<file path="src/rtl/cardinal_router_if.sv">
// cardinal_router_if: five flit ports of the mesh router (up, down, left, right, NIC).
// Per port: si/di/ri carry flits into the router, so/do/ro carry flits out of it.
// master: the tile side that feeds and drains the router; slave: the router itself.
interface cardinal_router_if;
  localparam int unsigned FLIT_W = 64;

  logic              up_si, down_si, left_si, right_si, NIC_si;
  logic [FLIT_W-1:0] up_di, down_di, left_di, right_di, NIC_di;
  logic              up_ri, down_ri, left_ri, right_ri, NIC_ri;
  logic              up_so, down_so, left_so, right_so, NIC_so;
  logic [FLIT_W-1:0] up_do, down_do, left_do, right_do, NIC_do;
  logic              up_ro, down_ro, left_ro, right_ro, NIC_ro;

  modport master (
    output up_si, down_si, left_si, right_si, NIC_si,
    output up_di, down_di, left_di, right_di, NIC_di,
    input  up_ri, down_ri, left_ri, right_ri, NIC_ri,
    input  up_so, down_so, left_so, right_so, NIC_so,
    input  up_do, down_do, left_do, right_do, NIC_do,
    output up_ro, down_ro, left_ro, right_ro, NIC_ro
  );

  modport slave (
    input  up_si, down_si, left_si, right_si, NIC_si,
    input  up_di, down_di, left_di, right_di, NIC_di,
    output up_ri, down_ri, left_ri, right_ri, NIC_ri,
    output up_so, down_so, left_so, right_so, NIC_so,
    output up_do, down_do, left_do, right_do, NIC_do,
    input  up_ro, down_ro, left_ro, right_ro, NIC_ro
  );
endinterface

</file>
<file path="src/rtl/cardinal_router.sv">
// cardinal_router: five-port mesh tile router with two virtual channels.
// A global polarity P toggles every cycle; VC P faces the external links while
// VC !P is switched internally (source-routed, X first, then Y, then NIC).
// Ports:
//   clk             rising-edge clock
//   reset           asynchronous active-low reset, clears all state
//   bus             five flit ports (slave modport of cardinal_router_if)
//   polarity_to_NIC current polarity P, keeps the attached NIC in phase
module cardinal_router (
  input  logic             clk,
  input  logic             reset,
  cardinal_router_if.slave bus,
  output logic             polarity_to_NIC
);
  localparam int unsigned FLIT_W = 64;
  localparam int unsigned NPORT  = 5;
  localparam int unsigned PW     = 3;

  // Port indices; ascending order is also the round-robin scan order.
  localparam logic [PW-1:0] UP    = 3'd0;
  localparam logic [PW-1:0] RIGHT = 3'd1;
  localparam logic [PW-1:0] DOWN  = 3'd2;
  localparam logic [PW-1:0] LEFT  = 3'd3;
  localparam logic [PW-1:0] NIC   = 3'd4;

  typedef logic [FLIT_W-1:0] flit_t;

  logic                       p;
  logic                       q;
  logic [NPORT-1:0]           si, ri, so, ro;
  flit_t                      di   [NPORT];
  flit_t                      dout [NPORT];

  logic [NPORT-1:0][1:0]      in_full;
  logic [NPORT-1:0][1:0]      out_full;
  flit_t                      in_data  [NPORT][2];
  flit_t                      out_data [NPORT][2];
  logic [PW-1:0]              rr_ptr   [NPORT];

  logic [PW-1:0]              tgt      [NPORT];
  flit_t                      fwd      [NPORT];
  logic [NPORT-1:0][NPORT-1:0] req;
  logic [NPORT-1:0]           gnt_vld;
  logic [PW-1:0]              gnt_src  [NPORT];
  logic [NPORT-1:0]           in_won;

  // Port flattening between the interface and indexed arrays.
  assign si = {bus.NIC_si, bus.left_si, bus.down_si, bus.right_si, bus.up_si};
  assign ro = {bus.NIC_ro, bus.left_ro, bus.down_ro, bus.right_ro, bus.up_ro};
  assign di[UP]    = bus.up_di;
  assign di[RIGHT] = bus.right_di;
  assign di[DOWN]  = bus.down_di;
  assign di[LEFT]  = bus.left_di;
  assign di[NIC]   = bus.NIC_di;

  assign bus.up_ri    = ri[UP];
  assign bus.right_ri = ri[RIGHT];
  assign bus.down_ri  = ri[DOWN];
  assign bus.left_ri  = ri[LEFT];
  assign bus.NIC_ri   = ri[NIC];
  assign bus.up_so    = so[UP];
  assign bus.right_so = so[RIGHT];
  assign bus.down_so  = so[DOWN];
  assign bus.left_so  = so[LEFT];
  assign bus.NIC_so   = so[NIC];
  assign bus.up_do    = dout[UP];
  assign bus.right_do = dout[RIGHT];
  assign bus.down_do  = dout[DOWN];
  assign bus.left_do  = dout[LEFT];
  assign bus.NIC_do   = dout[NIC];

  assign q               = ~p;
  assign polarity_to_NIC = p;

  // External side: VC P accepts into inbufs and drains outbufs.
  always_comb begin
    for (int x = 0; x < NPORT; x++) begin
      ri[x]   = ~in_full[x][p];
      so[x]   = out_full[x][p] & ro[x];
      dout[x] = out_data[x][p];
    end
  end

  // Route each internal-VC inbuf head and decrement the consumed hop count.
  always_comb begin
    for (int x = 0; x < NPORT; x++) begin
      fwd[x] = in_data[x][q];
      tgt[x] = NIC;
      if (in_data[x][q][55:52] != 4'd0) begin
        tgt[x]         = in_data[x][q][62] ? LEFT : RIGHT;
        fwd[x][55:52]  = in_data[x][q][55:52] - 4'd1;
      end else if (in_data[x][q][51:48] != 4'd0) begin
        tgt[x]         = in_data[x][q][61] ? DOWN : UP;
        fwd[x][51:48]  = in_data[x][q][51:48] - 4'd1;
      end
    end
  end

  function automatic logic [PW-1:0] rr_idx(input logic [PW-1:0] base, input int unsigned k);
    logic [PW:0] s;
    s = (PW+1)'(base) + (PW+1)'(k);
    if (s >= (PW+1)'(NPORT)) s = s - (PW+1)'(NPORT);
    return PW'(s);
  endfunction

  // Per-output round-robin arbitration, only when the internal-VC outbuf is free.
  always_comb begin
    req     = '0;
    gnt_vld = '0;
    in_won  = '0;
    for (int y = 0; y < NPORT; y++) begin
      gnt_src[y] = UP;
      for (int x = 0; x < NPORT; x++) begin
        req[y][x] = in_full[x][q] && (tgt[x] == PW'(y)) && !out_full[y][q];
      end
      for (int k = 0; k < NPORT; k++) begin
        if (!gnt_vld[y] && req[y][rr_idx(rr_ptr[y], k)]) begin
          gnt_vld[y] = 1'b1;
          gnt_src[y] = rr_idx(rr_ptr[y], k);
        end
      end
    end
    for (int y = 0; y < NPORT; y++) begin
      if (gnt_vld[y]) in_won[gnt_src[y]] = 1'b1;
    end
  end

  // Buffer, polarity and pointer state.
  always_ff @(posedge clk or negedge reset) begin
    if (!reset) begin
      p        <= 1'b0;
      in_full  <= '0;
      out_full <= '0;
      for (int x = 0; x < NPORT; x++) begin
        rr_ptr[x] <= UP;
        for (int v = 0; v < 2; v++) begin
          in_data[x][v]  <= '0;
          out_data[x][v] <= '0;
        end
      end
    end else begin
      p <= ~p;
      for (int x = 0; x < NPORT; x++) begin
        if (si[x] && ri[x]) begin
          in_data[x][p] <= di[x];
          in_full[x][p] <= 1'b1;
        end
        if (in_won[x]) in_full[x][q] <= 1'b0;
        if (so[x]) out_full[x][p] <= 1'b0;
        if (gnt_vld[x]) begin
          out_data[x][q] <= fwd[gnt_src[x]];
          out_full[x][q] <= 1'b1;
          rr_ptr[x]      <= (gnt_src[x] == NIC) ? UP : gnt_src[x] + 3'd1;
        end
      end
    end
  end
endmodule

</file>
<file path="src/flat_wrapper.sv">
// flat-port wrapper written by rule: the top's interface ports become plain ports
module cardinal_router_flat 
  (clk, reset, polarity_to_NIC, bus_up_si, bus_down_si, bus_left_si, bus_right_si, bus_NIC_si, bus_up_di, bus_down_di, bus_left_di, bus_right_di, bus_NIC_di, bus_up_ri, bus_down_ri, bus_left_ri, bus_right_ri, bus_NIC_ri, bus_up_so, bus_down_so, bus_left_so, bus_right_so, bus_NIC_so, bus_up_do, bus_down_do, bus_left_do, bus_right_do, bus_NIC_do, bus_up_ro, bus_down_ro, bus_left_ro, bus_right_ro, bus_NIC_ro);
  cardinal_router_if bus_i ();
  input  logic clk;
  input  logic reset;
  output logic polarity_to_NIC;
  input wire logic [$bits(bus_i.up_si)-1:0] bus_up_si;
  input wire logic [$bits(bus_i.down_si)-1:0] bus_down_si;
  input wire logic [$bits(bus_i.left_si)-1:0] bus_left_si;
  input wire logic [$bits(bus_i.right_si)-1:0] bus_right_si;
  input wire logic [$bits(bus_i.NIC_si)-1:0] bus_NIC_si;
  input wire logic [$bits(bus_i.up_di)-1:0] bus_up_di;
  input wire logic [$bits(bus_i.down_di)-1:0] bus_down_di;
  input wire logic [$bits(bus_i.left_di)-1:0] bus_left_di;
  input wire logic [$bits(bus_i.right_di)-1:0] bus_right_di;
  input wire logic [$bits(bus_i.NIC_di)-1:0] bus_NIC_di;
  output wire logic [$bits(bus_i.up_ri)-1:0] bus_up_ri;
  output wire logic [$bits(bus_i.down_ri)-1:0] bus_down_ri;
  output wire logic [$bits(bus_i.left_ri)-1:0] bus_left_ri;
  output wire logic [$bits(bus_i.right_ri)-1:0] bus_right_ri;
  output wire logic [$bits(bus_i.NIC_ri)-1:0] bus_NIC_ri;
  output wire logic [$bits(bus_i.up_so)-1:0] bus_up_so;
  output wire logic [$bits(bus_i.down_so)-1:0] bus_down_so;
  output wire logic [$bits(bus_i.left_so)-1:0] bus_left_so;
  output wire logic [$bits(bus_i.right_so)-1:0] bus_right_so;
  output wire logic [$bits(bus_i.NIC_so)-1:0] bus_NIC_so;
  output wire logic [$bits(bus_i.up_do)-1:0] bus_up_do;
  output wire logic [$bits(bus_i.down_do)-1:0] bus_down_do;
  output wire logic [$bits(bus_i.left_do)-1:0] bus_left_do;
  output wire logic [$bits(bus_i.right_do)-1:0] bus_right_do;
  output wire logic [$bits(bus_i.NIC_do)-1:0] bus_NIC_do;
  input wire logic [$bits(bus_i.up_ro)-1:0] bus_up_ro;
  input wire logic [$bits(bus_i.down_ro)-1:0] bus_down_ro;
  input wire logic [$bits(bus_i.left_ro)-1:0] bus_left_ro;
  input wire logic [$bits(bus_i.right_ro)-1:0] bus_right_ro;
  input wire logic [$bits(bus_i.NIC_ro)-1:0] bus_NIC_ro;
  assign bus_i.up_si = bus_up_si;
  assign bus_i.down_si = bus_down_si;
  assign bus_i.left_si = bus_left_si;
  assign bus_i.right_si = bus_right_si;
  assign bus_i.NIC_si = bus_NIC_si;
  assign bus_i.up_di = bus_up_di;
  assign bus_i.down_di = bus_down_di;
  assign bus_i.left_di = bus_left_di;
  assign bus_i.right_di = bus_right_di;
  assign bus_i.NIC_di = bus_NIC_di;
  assign bus_up_ri = bus_i.up_ri;
  assign bus_down_ri = bus_i.down_ri;
  assign bus_left_ri = bus_i.left_ri;
  assign bus_right_ri = bus_i.right_ri;
  assign bus_NIC_ri = bus_i.NIC_ri;
  assign bus_up_so = bus_i.up_so;
  assign bus_down_so = bus_i.down_so;
  assign bus_left_so = bus_i.left_so;
  assign bus_right_so = bus_i.right_so;
  assign bus_NIC_so = bus_i.NIC_so;
  assign bus_up_do = bus_i.up_do;
  assign bus_down_do = bus_i.down_do;
  assign bus_left_do = bus_i.left_do;
  assign bus_right_do = bus_i.right_do;
  assign bus_NIC_do = bus_i.NIC_do;
  assign bus_i.up_ro = bus_up_ro;
  assign bus_i.down_ro = bus_down_ro;
  assign bus_i.left_ro = bus_left_ro;
  assign bus_i.right_ro = bus_right_ro;
  assign bus_i.NIC_ro = bus_NIC_ro;
  cardinal_router u_core (.clk(clk), .reset(reset), .bus(bus_i), .polarity_to_NIC(polarity_to_NIC));
endmodule
</file>
<file path="config.mk">
export PLATFORM = ihp-sg13g2
export DESIGN_NAME = cardinal_router_flat
export DESIGN_NICKNAME = d
export VERILOG_FILES = /design/src/rtl/cardinal_router_if.sv /design/src/rtl/cardinal_router.sv /design/src/flat_wrapper.sv
export SDC_FILE = /design/constraint.sdc
export NUM_CORES = 2
export LEC_CHECK = 0
export ABC_AREA = 1
export BUFFER_PORTS_ARGS = -buffer_cell sg13g2_buf_2
export CAP_MARGIN = 0
export CORE_UTILIZATION = 55
export DETAILED_ROUTE_END_ITERATION = 16
export HOLD_SLACK_MARGIN = 0.08
export PLACE_DENSITY = 0.78
export SLEW_MARGIN = 25
export SYNTH_ARGS = -nofsm -noshare
export SYNTH_HDL_FRONTEND = slang
export SYNTH_SLANG_ARGS = --single-unit
</file>
<file path="constraint.sdc">
create_clock -name clk -period 2.4 [get_ports clk]
set_input_delay 0.12 -clock clk [delete_from_list [all_inputs] [get_ports clk]]
set_output_delay 0.12 -clock clk [all_outputs]
set_load 0.02 [all_outputs]
</file>
# After elaboration in Yosys (flattened, before gate mapping)
# Cells that the tools add are included.
dict set report op_classes {
  add_sub_neg 60
  n_mul 0
  n_div 0
  order_cmp 73
  eq_ne 25
  shift 0
  n_mux 303
  n_bitwise 44
  n_reduce_logical 124
}
# operator n
set ops {}
lappend ops {{$mux W64} 42}
lappend ops {{$bwmux W128} 10}
lappend ops {{$bmux W64 S3} 5}
lappend ops {{$mux W3} 65}
lappend ops {{$demux W64 S1} 2}
lappend ops {{$lt A3 B4 Y1 const B} 30}
lappend ops {{$mux W1} 97}
lappend ops {{$logic_and A1 B1 Y1} 84}
lappend ops {{$ge A4 B3 Y1 const B} 20}
lappend ops {{$bmux W1 S3} 25}
lappend ops {{$sub A3 B3 Y3 const B} 25}
lappend ops {{$mux W2} 30}
lappend ops {{$mux W4} 15}
lappend ops {{$add A3 B2 Y4 const B} 10}
lappend ops {{$reduce_bool A4 Y1} 10}
lappend ops {{$sub A4 B1 Y4 const B} 10}
lappend ops {{$eq A3 B2 Y1 const B} 10}
lappend ops {{$eq A3 B3 Y1 const B} 10}
lappend ops {{$logic_not A1 Y1} 25}
lappend ops {{$mux W5} 5}
lappend ops {{$add A3 B1 Y4 const B} 5}
lappend ops {{$add A3 B3 Y4 const B} 5}
lappend ops {{$and A2 B2 Y2} 10}
lappend ops {{$ge A4 B4 Y1 const B} 5}
lappend ops {{18 further kinds} 74}
dict set report totals {
  ff_bits 1316
  latch_bits 0
  mem_bits_rw 0
  rom_bits 0
  inputBits 332
  out_inout_bits 331
  wordCells 665
  memories 0
}

# Longest topological paths before layout
dict set report depth {
  word_depth 40
  depth_mapped 35
  mapped_depth_nobuf 28
}

# Worst setup path before layout
# Ideal clock, no wire load.
dict set report synth_path {
  kind {reg-to-reg}
  from {register u_core.p, in the netlist u_core.polarity_to_NIC}
  to {register u_core.out_data[559] (netlist name)}
  setup_time_ns 0.120
  arrival_ns 2.509
  t_required_ns 2.280
  path_slack_ns -0.228
  stages_incl_launch_ff 31
  n_path_buf 12
  synth_period_minus_slack_ns 2.628
  cell_sequence {dfrbpq_1 -> buf_16 -> buf_16 -> buf_16 -> buf_8 -> mux2_1 -> buf_1 -> nor2_1 -> nand2_2 -> nand2_2 -> or2_1 -> and2_2 -> and2_1 -> buf_4 -> inv_1 -> nor2_1 -> a21oi_1 -> buf_2 -> nand3b_1 -> buf_4 -> nor3_2 -> nor2_1 -> buf_8 -> nor2_2 -> buf_8 -> buf_16 -> buf_16 -> a21oi_1 -> nand3_1 -> nand3_1 -> nand2_1}
}
dict set report synth_between {
  elab_chain_cells 31
  elab_cells_between_ends 113
  cone_classes {order compare: 2; mux: 73; bitwise: 3; reduce/logical: 35}
}
# element line
set synth_lines {}
lappend synth_lines {{start: declaration} cardinal_router.sv:28} ;# logic p;
lappend synth_lines {{start signal: assignment} cardinal_router.sv:142} ;# p <= ~p;
lappend synth_lines {{$not A1 Y1} cardinal_router.sv:72} ;# assign q = ~p;
lappend synth_lines {{$not A1 Y2 (implied by the code)} n/a}
lappend synth_lines {{$mux W64, on equally long branches (2 in series)} {cardinal_router.sv:87, cardinal_router.sv:92}}
lappend synth_lines {{$mux W64, on equally long branches} {cardinal_router.sv:89, cardinal_router.sv:87, cardinal_router.sv:90}}
lappend synth_lines {{$reduce_bool A4 Y1 / $mux W2 (equally long branches)} {cardinal_router.sv:92, cardinal_router.sv:93}}
lappend synth_lines {{$mux W3} cardinal_router.sv:92} ;# end else if (in_data[x][q][51:48] != 4'd0) begin
lappend synth_lines {{$mux W3} cardinal_router.sv:89} ;# if (in_data[x][q][55:52] != 4'd0) begin
lappend synth_lines {{$logic_not A3 Y1} cardinal_router.sv:114} ;# req[y][x] = in_full[x][q] && (tgt[x] == PW'(y)) && !out_full[y][q];
lappend synth_lines {{(+13 left out)} n/a}
lappend synth_lines {{$mux W1} cardinal_router.sv:117} ;# if (!gnt_vld[y] && req[y][rr_idx(rr_ptr[y], k)]) begin
lappend synth_lines {{$logic_not A1 Y1} cardinal_router.sv:117}
lappend synth_lines {{$logic_and A1 B1 Y1} cardinal_router.sv:117}
lappend synth_lines {{$mux W3} cardinal_router.sv:117}
lappend synth_lines {{$not A3 Y4 (implied by the code)} cardinal_router.sv:151} ;# out_data[x][q] <= fwd[gnt_src[x]];
lappend synth_lines {{$bmux W64 S3} cardinal_router.sv:151}
lappend synth_lines {{$mux W64 (implied by the code) (2 in series)} cardinal_router.sv:151}
lappend synth_lines {{$bwmux W128} cardinal_router.sv:151}
lappend synth_lines {{end signal: indexed assignment} cardinal_router.sv:151}
lappend synth_lines {{end: declaration} cardinal_router.sv:37} ;# flit_t out_data [NPORT][2];
# Parallel ways exist; a longest one is shown, timed or not. The select of a mux whose other input is x is not followed.
# A chain may end at the register's enable or synchronous reset.

# Final worst setup path
dict set report layout_path {
  from {register u_core.p, in the netlist u_core.polarity_to_NIC}
  to {register u_core.out_data[583] (netlist name)}
}
# Same word-level chain as after synthesis.

==> out/metrics.csv <==
metric;value;unit
crit path kind;register to register;
syn_area_per_cell;14.0;µm²
share of cells above drive strength 1;20.3;%
Mapped Area;0.142;mm²
worst r2r path cells;30;
nets;13412;
final hold violations;0;
commonest non-fill, non-tap cells in the layout;nand2_1, buf_1, dfrbpq_1;
Fmax;313;MHz
status;finished with violations;
# setup viols final;805;
drt pass-1 iters;6;
Worst EP arrival;3.54;ns
Layout Skew;0.0318;ns
top-area cell type share of the netlist area;45.3;%
Initial DRC Count;8228;
Synth area leader;dfrbpq_1;
TritonCTS sink count;1316;
max-fanout violation count;1;
beginning of the critical path;u_core.polarity_to_NIC$_DFF_PN0_;
core area;0.257;mm²
Avg WL per Cell;35.4;µm
Slew HR;75.9;%
Crit path largest cell delay;0.21;ns
CP most frequent cell;nand2_2;
vias in the first global route;79646;
initial core utilization;55.3;%
syn nets;10500;
CP max FO;8;
post-route setup slack;-0.796;ns
HP Start;bus_left_di[52];
Setup Slack @ Placement;-0.799;ns
number of synthesized register bits;1316;
clock root buffer;buf_16;
gpl congestion;0.613;
Ys Warns;1;
Routed WL;464000;µm
H-tree Lvls;5;
reg2reg end;u_core.out_data[583]$_DFFE_PN0P_;
critical path required time;2.74;ns
worst skew pair latency;0.46;ns
FF-to-FF setup slack;-0.80;ns
Max clock buf depth;4;
DP Wirelength;363000;µm
Yosys cell types;36;
GR Util All Layers;19.0;%
TritonCTS clock tree;built;
register area share after synthesis;45.3;%
Final Slew Violations;0;
Metal3 WL;232000;µm
die height;543;µm
drc violations;0;
Critical path destination;u_core.out_data[583]$_DFFE_PN0P_;
WL Metal2;185000;µm
I/O Buffers;662;
critical path capture point type;register;
DIE AREA;0.295;mm²
Vias;84828;
RSZ-0062 raised after global routing;yes;
commonest non-fill, non-tap cell in the layout;nand2_1;
initial antenna violation count;0;
area delta synth->final;29.8;%
worst-margin pin slew;0.604;ns
remaining global-route overflow;0;
Synth area leaders;dfrbpq_1, nand2_1, o21ai_1;
Ports;663;
Antenna Nets Post-Route;0;
Startpoint Class;register;
TAP cells;0;
DP Area;0.164;mm²
Worst-path clk slew;0.03;ns
Mapped Cells;10168;
post-layout util;71.7;%
reg2reg start;u_core.polarity_to_NIC$_DFF_PN0_;
global-route wire length before repair;640000;µm
Final Cell Area;0.185;mm²
row count;134;
TritonCTS Buffers;214;
Max-Cap Viols;0;
failing checks;fanout limit, setup timing;
crit path time final;3.20;ns
die width;543;µm
largest net degree at the start of global routing;17;
Slowest-stage cell, CP;dfrbpq_2;
final period utilization;133;%
Antenna diodes;0;
wire length on Metal4;40900;µm
Hold Crit Class;primary input to register;
vias per cell;6.48;
==> routing by layer <==
metal   up-vias  track usage, %  part of all wire (%)
Metal2    39199            38.7                    40
Metal1    39393               -                     -
Metal4      408            1.45                   8.8
Metal5        -           0.551                   1.3
Metal3     5828            35.5                    50
==> cell type report <==
type                            count  area, µm²
Multi-Input combinational cell   7117      63700
Timing Repair Buffer             3540      41400
Fill cell                       11046      72700
Clock buffer                      219       9930
Clock inverter                      1       10.9
Sequential cell                  1316      64500
Inverter                          891       5030
==> worst min-delay path by stage <==
| stage | slack, ns | depth (start not counted) | to |
|---|---|---|---|
| after floorplan | 0.20 | 1 | u_core.out_full[1]$_DFF_PN0_ |
| after global placement | 0.26 | 2 | u_core.out_data[631]$_DFFE_PN0P_ |
| after detailed placement | 0.27 | 1 | u_core.out_data[308]$_DFFE_PN0P_ |
| after CTS | 0.09 | 3 | u_core.out_full[7]$_DFF_PN0_ |
| after global routing | 0.09 | 4 | u_core.in_data[60]$_DFFE_PN0P_ |
| final | 0.25 | 4 | u_core.in_data[244]$_DFFE_PN0P_ |
==> metrics by stage <==
step / TNS [ns] / cells / hold WS, ns
after floorplan: -45.89 / 10168 / 0.203
after global placement: -334.24 / 12308 / 0.264
after detailed placement: -418.77 / 12313 / 0.267
after CTS: -335.55 / 12944 / 0.0877
after global routing: -572.96 / 13084 / 0.0852
final: -421.66 / 13084 / 0.250
==> kinds of logic (layout without fill, tap and decap cells) <==
group / after synthesis / count (layout) / synth area share [%]
AND/OR/NAND/NOR: 5241 / 5241 / 29.7
buffers and inverters: 1735 / 4651 / 10.9
AO/OA/AOI/OAI: 1595 / 1595 / 10.4
flip-flops: 1316 / 1316 / 45.3
multiplexers: 280 / 280 / 3.57
XOR/XNOR: 1 / 1 / 0.0102
==> synth_stat cells (all sizes together) <==
master	count
nor4	8
nand3	1012
nand2b	420
nor3	41
a21oi	470
a22oi	49
xor2	1
nor2	612
nand4	33
nand3b	9
o21ai	1067
inv	891
and2	12
dfrbpq	1316
mux2	280
buf	844
and3	1
or2	8
a21o	9
nand2	2985
nor2b	100
==> what timing repair did <==
action | CTS | global route
hold buffers | 333 | 27
setup endpoints to repair | 847 | 869
setup buffers | 80 | 117
gates resized for setup | 181 | 290
endpoints found under the hold margin | 656 | 49
pin swaps | 94 | 158
==> registers in the layout, summed over array words and instances (netlist names) <==
name and cells:
u_core.out_data 640, u_core.rr_ptr 15, u_core.out_full 10, u_core.polarity_to_NIC 1, u_core.in_data 640, u_core.in_full 10
==> worst max-delay path, delay by kind of cell (launching register included) <==
family	cells	cell delay (ns)
DFF	1	0.21
buffers and inverters	10	0.97
and+or+nand+nor	17	1.61
AOI/OAI and AO/OA	3	0.29
Power is left out: the tool's default activity adds up to more than one toggle a clock period on the data nets, which glitch-free logic cannot reach.
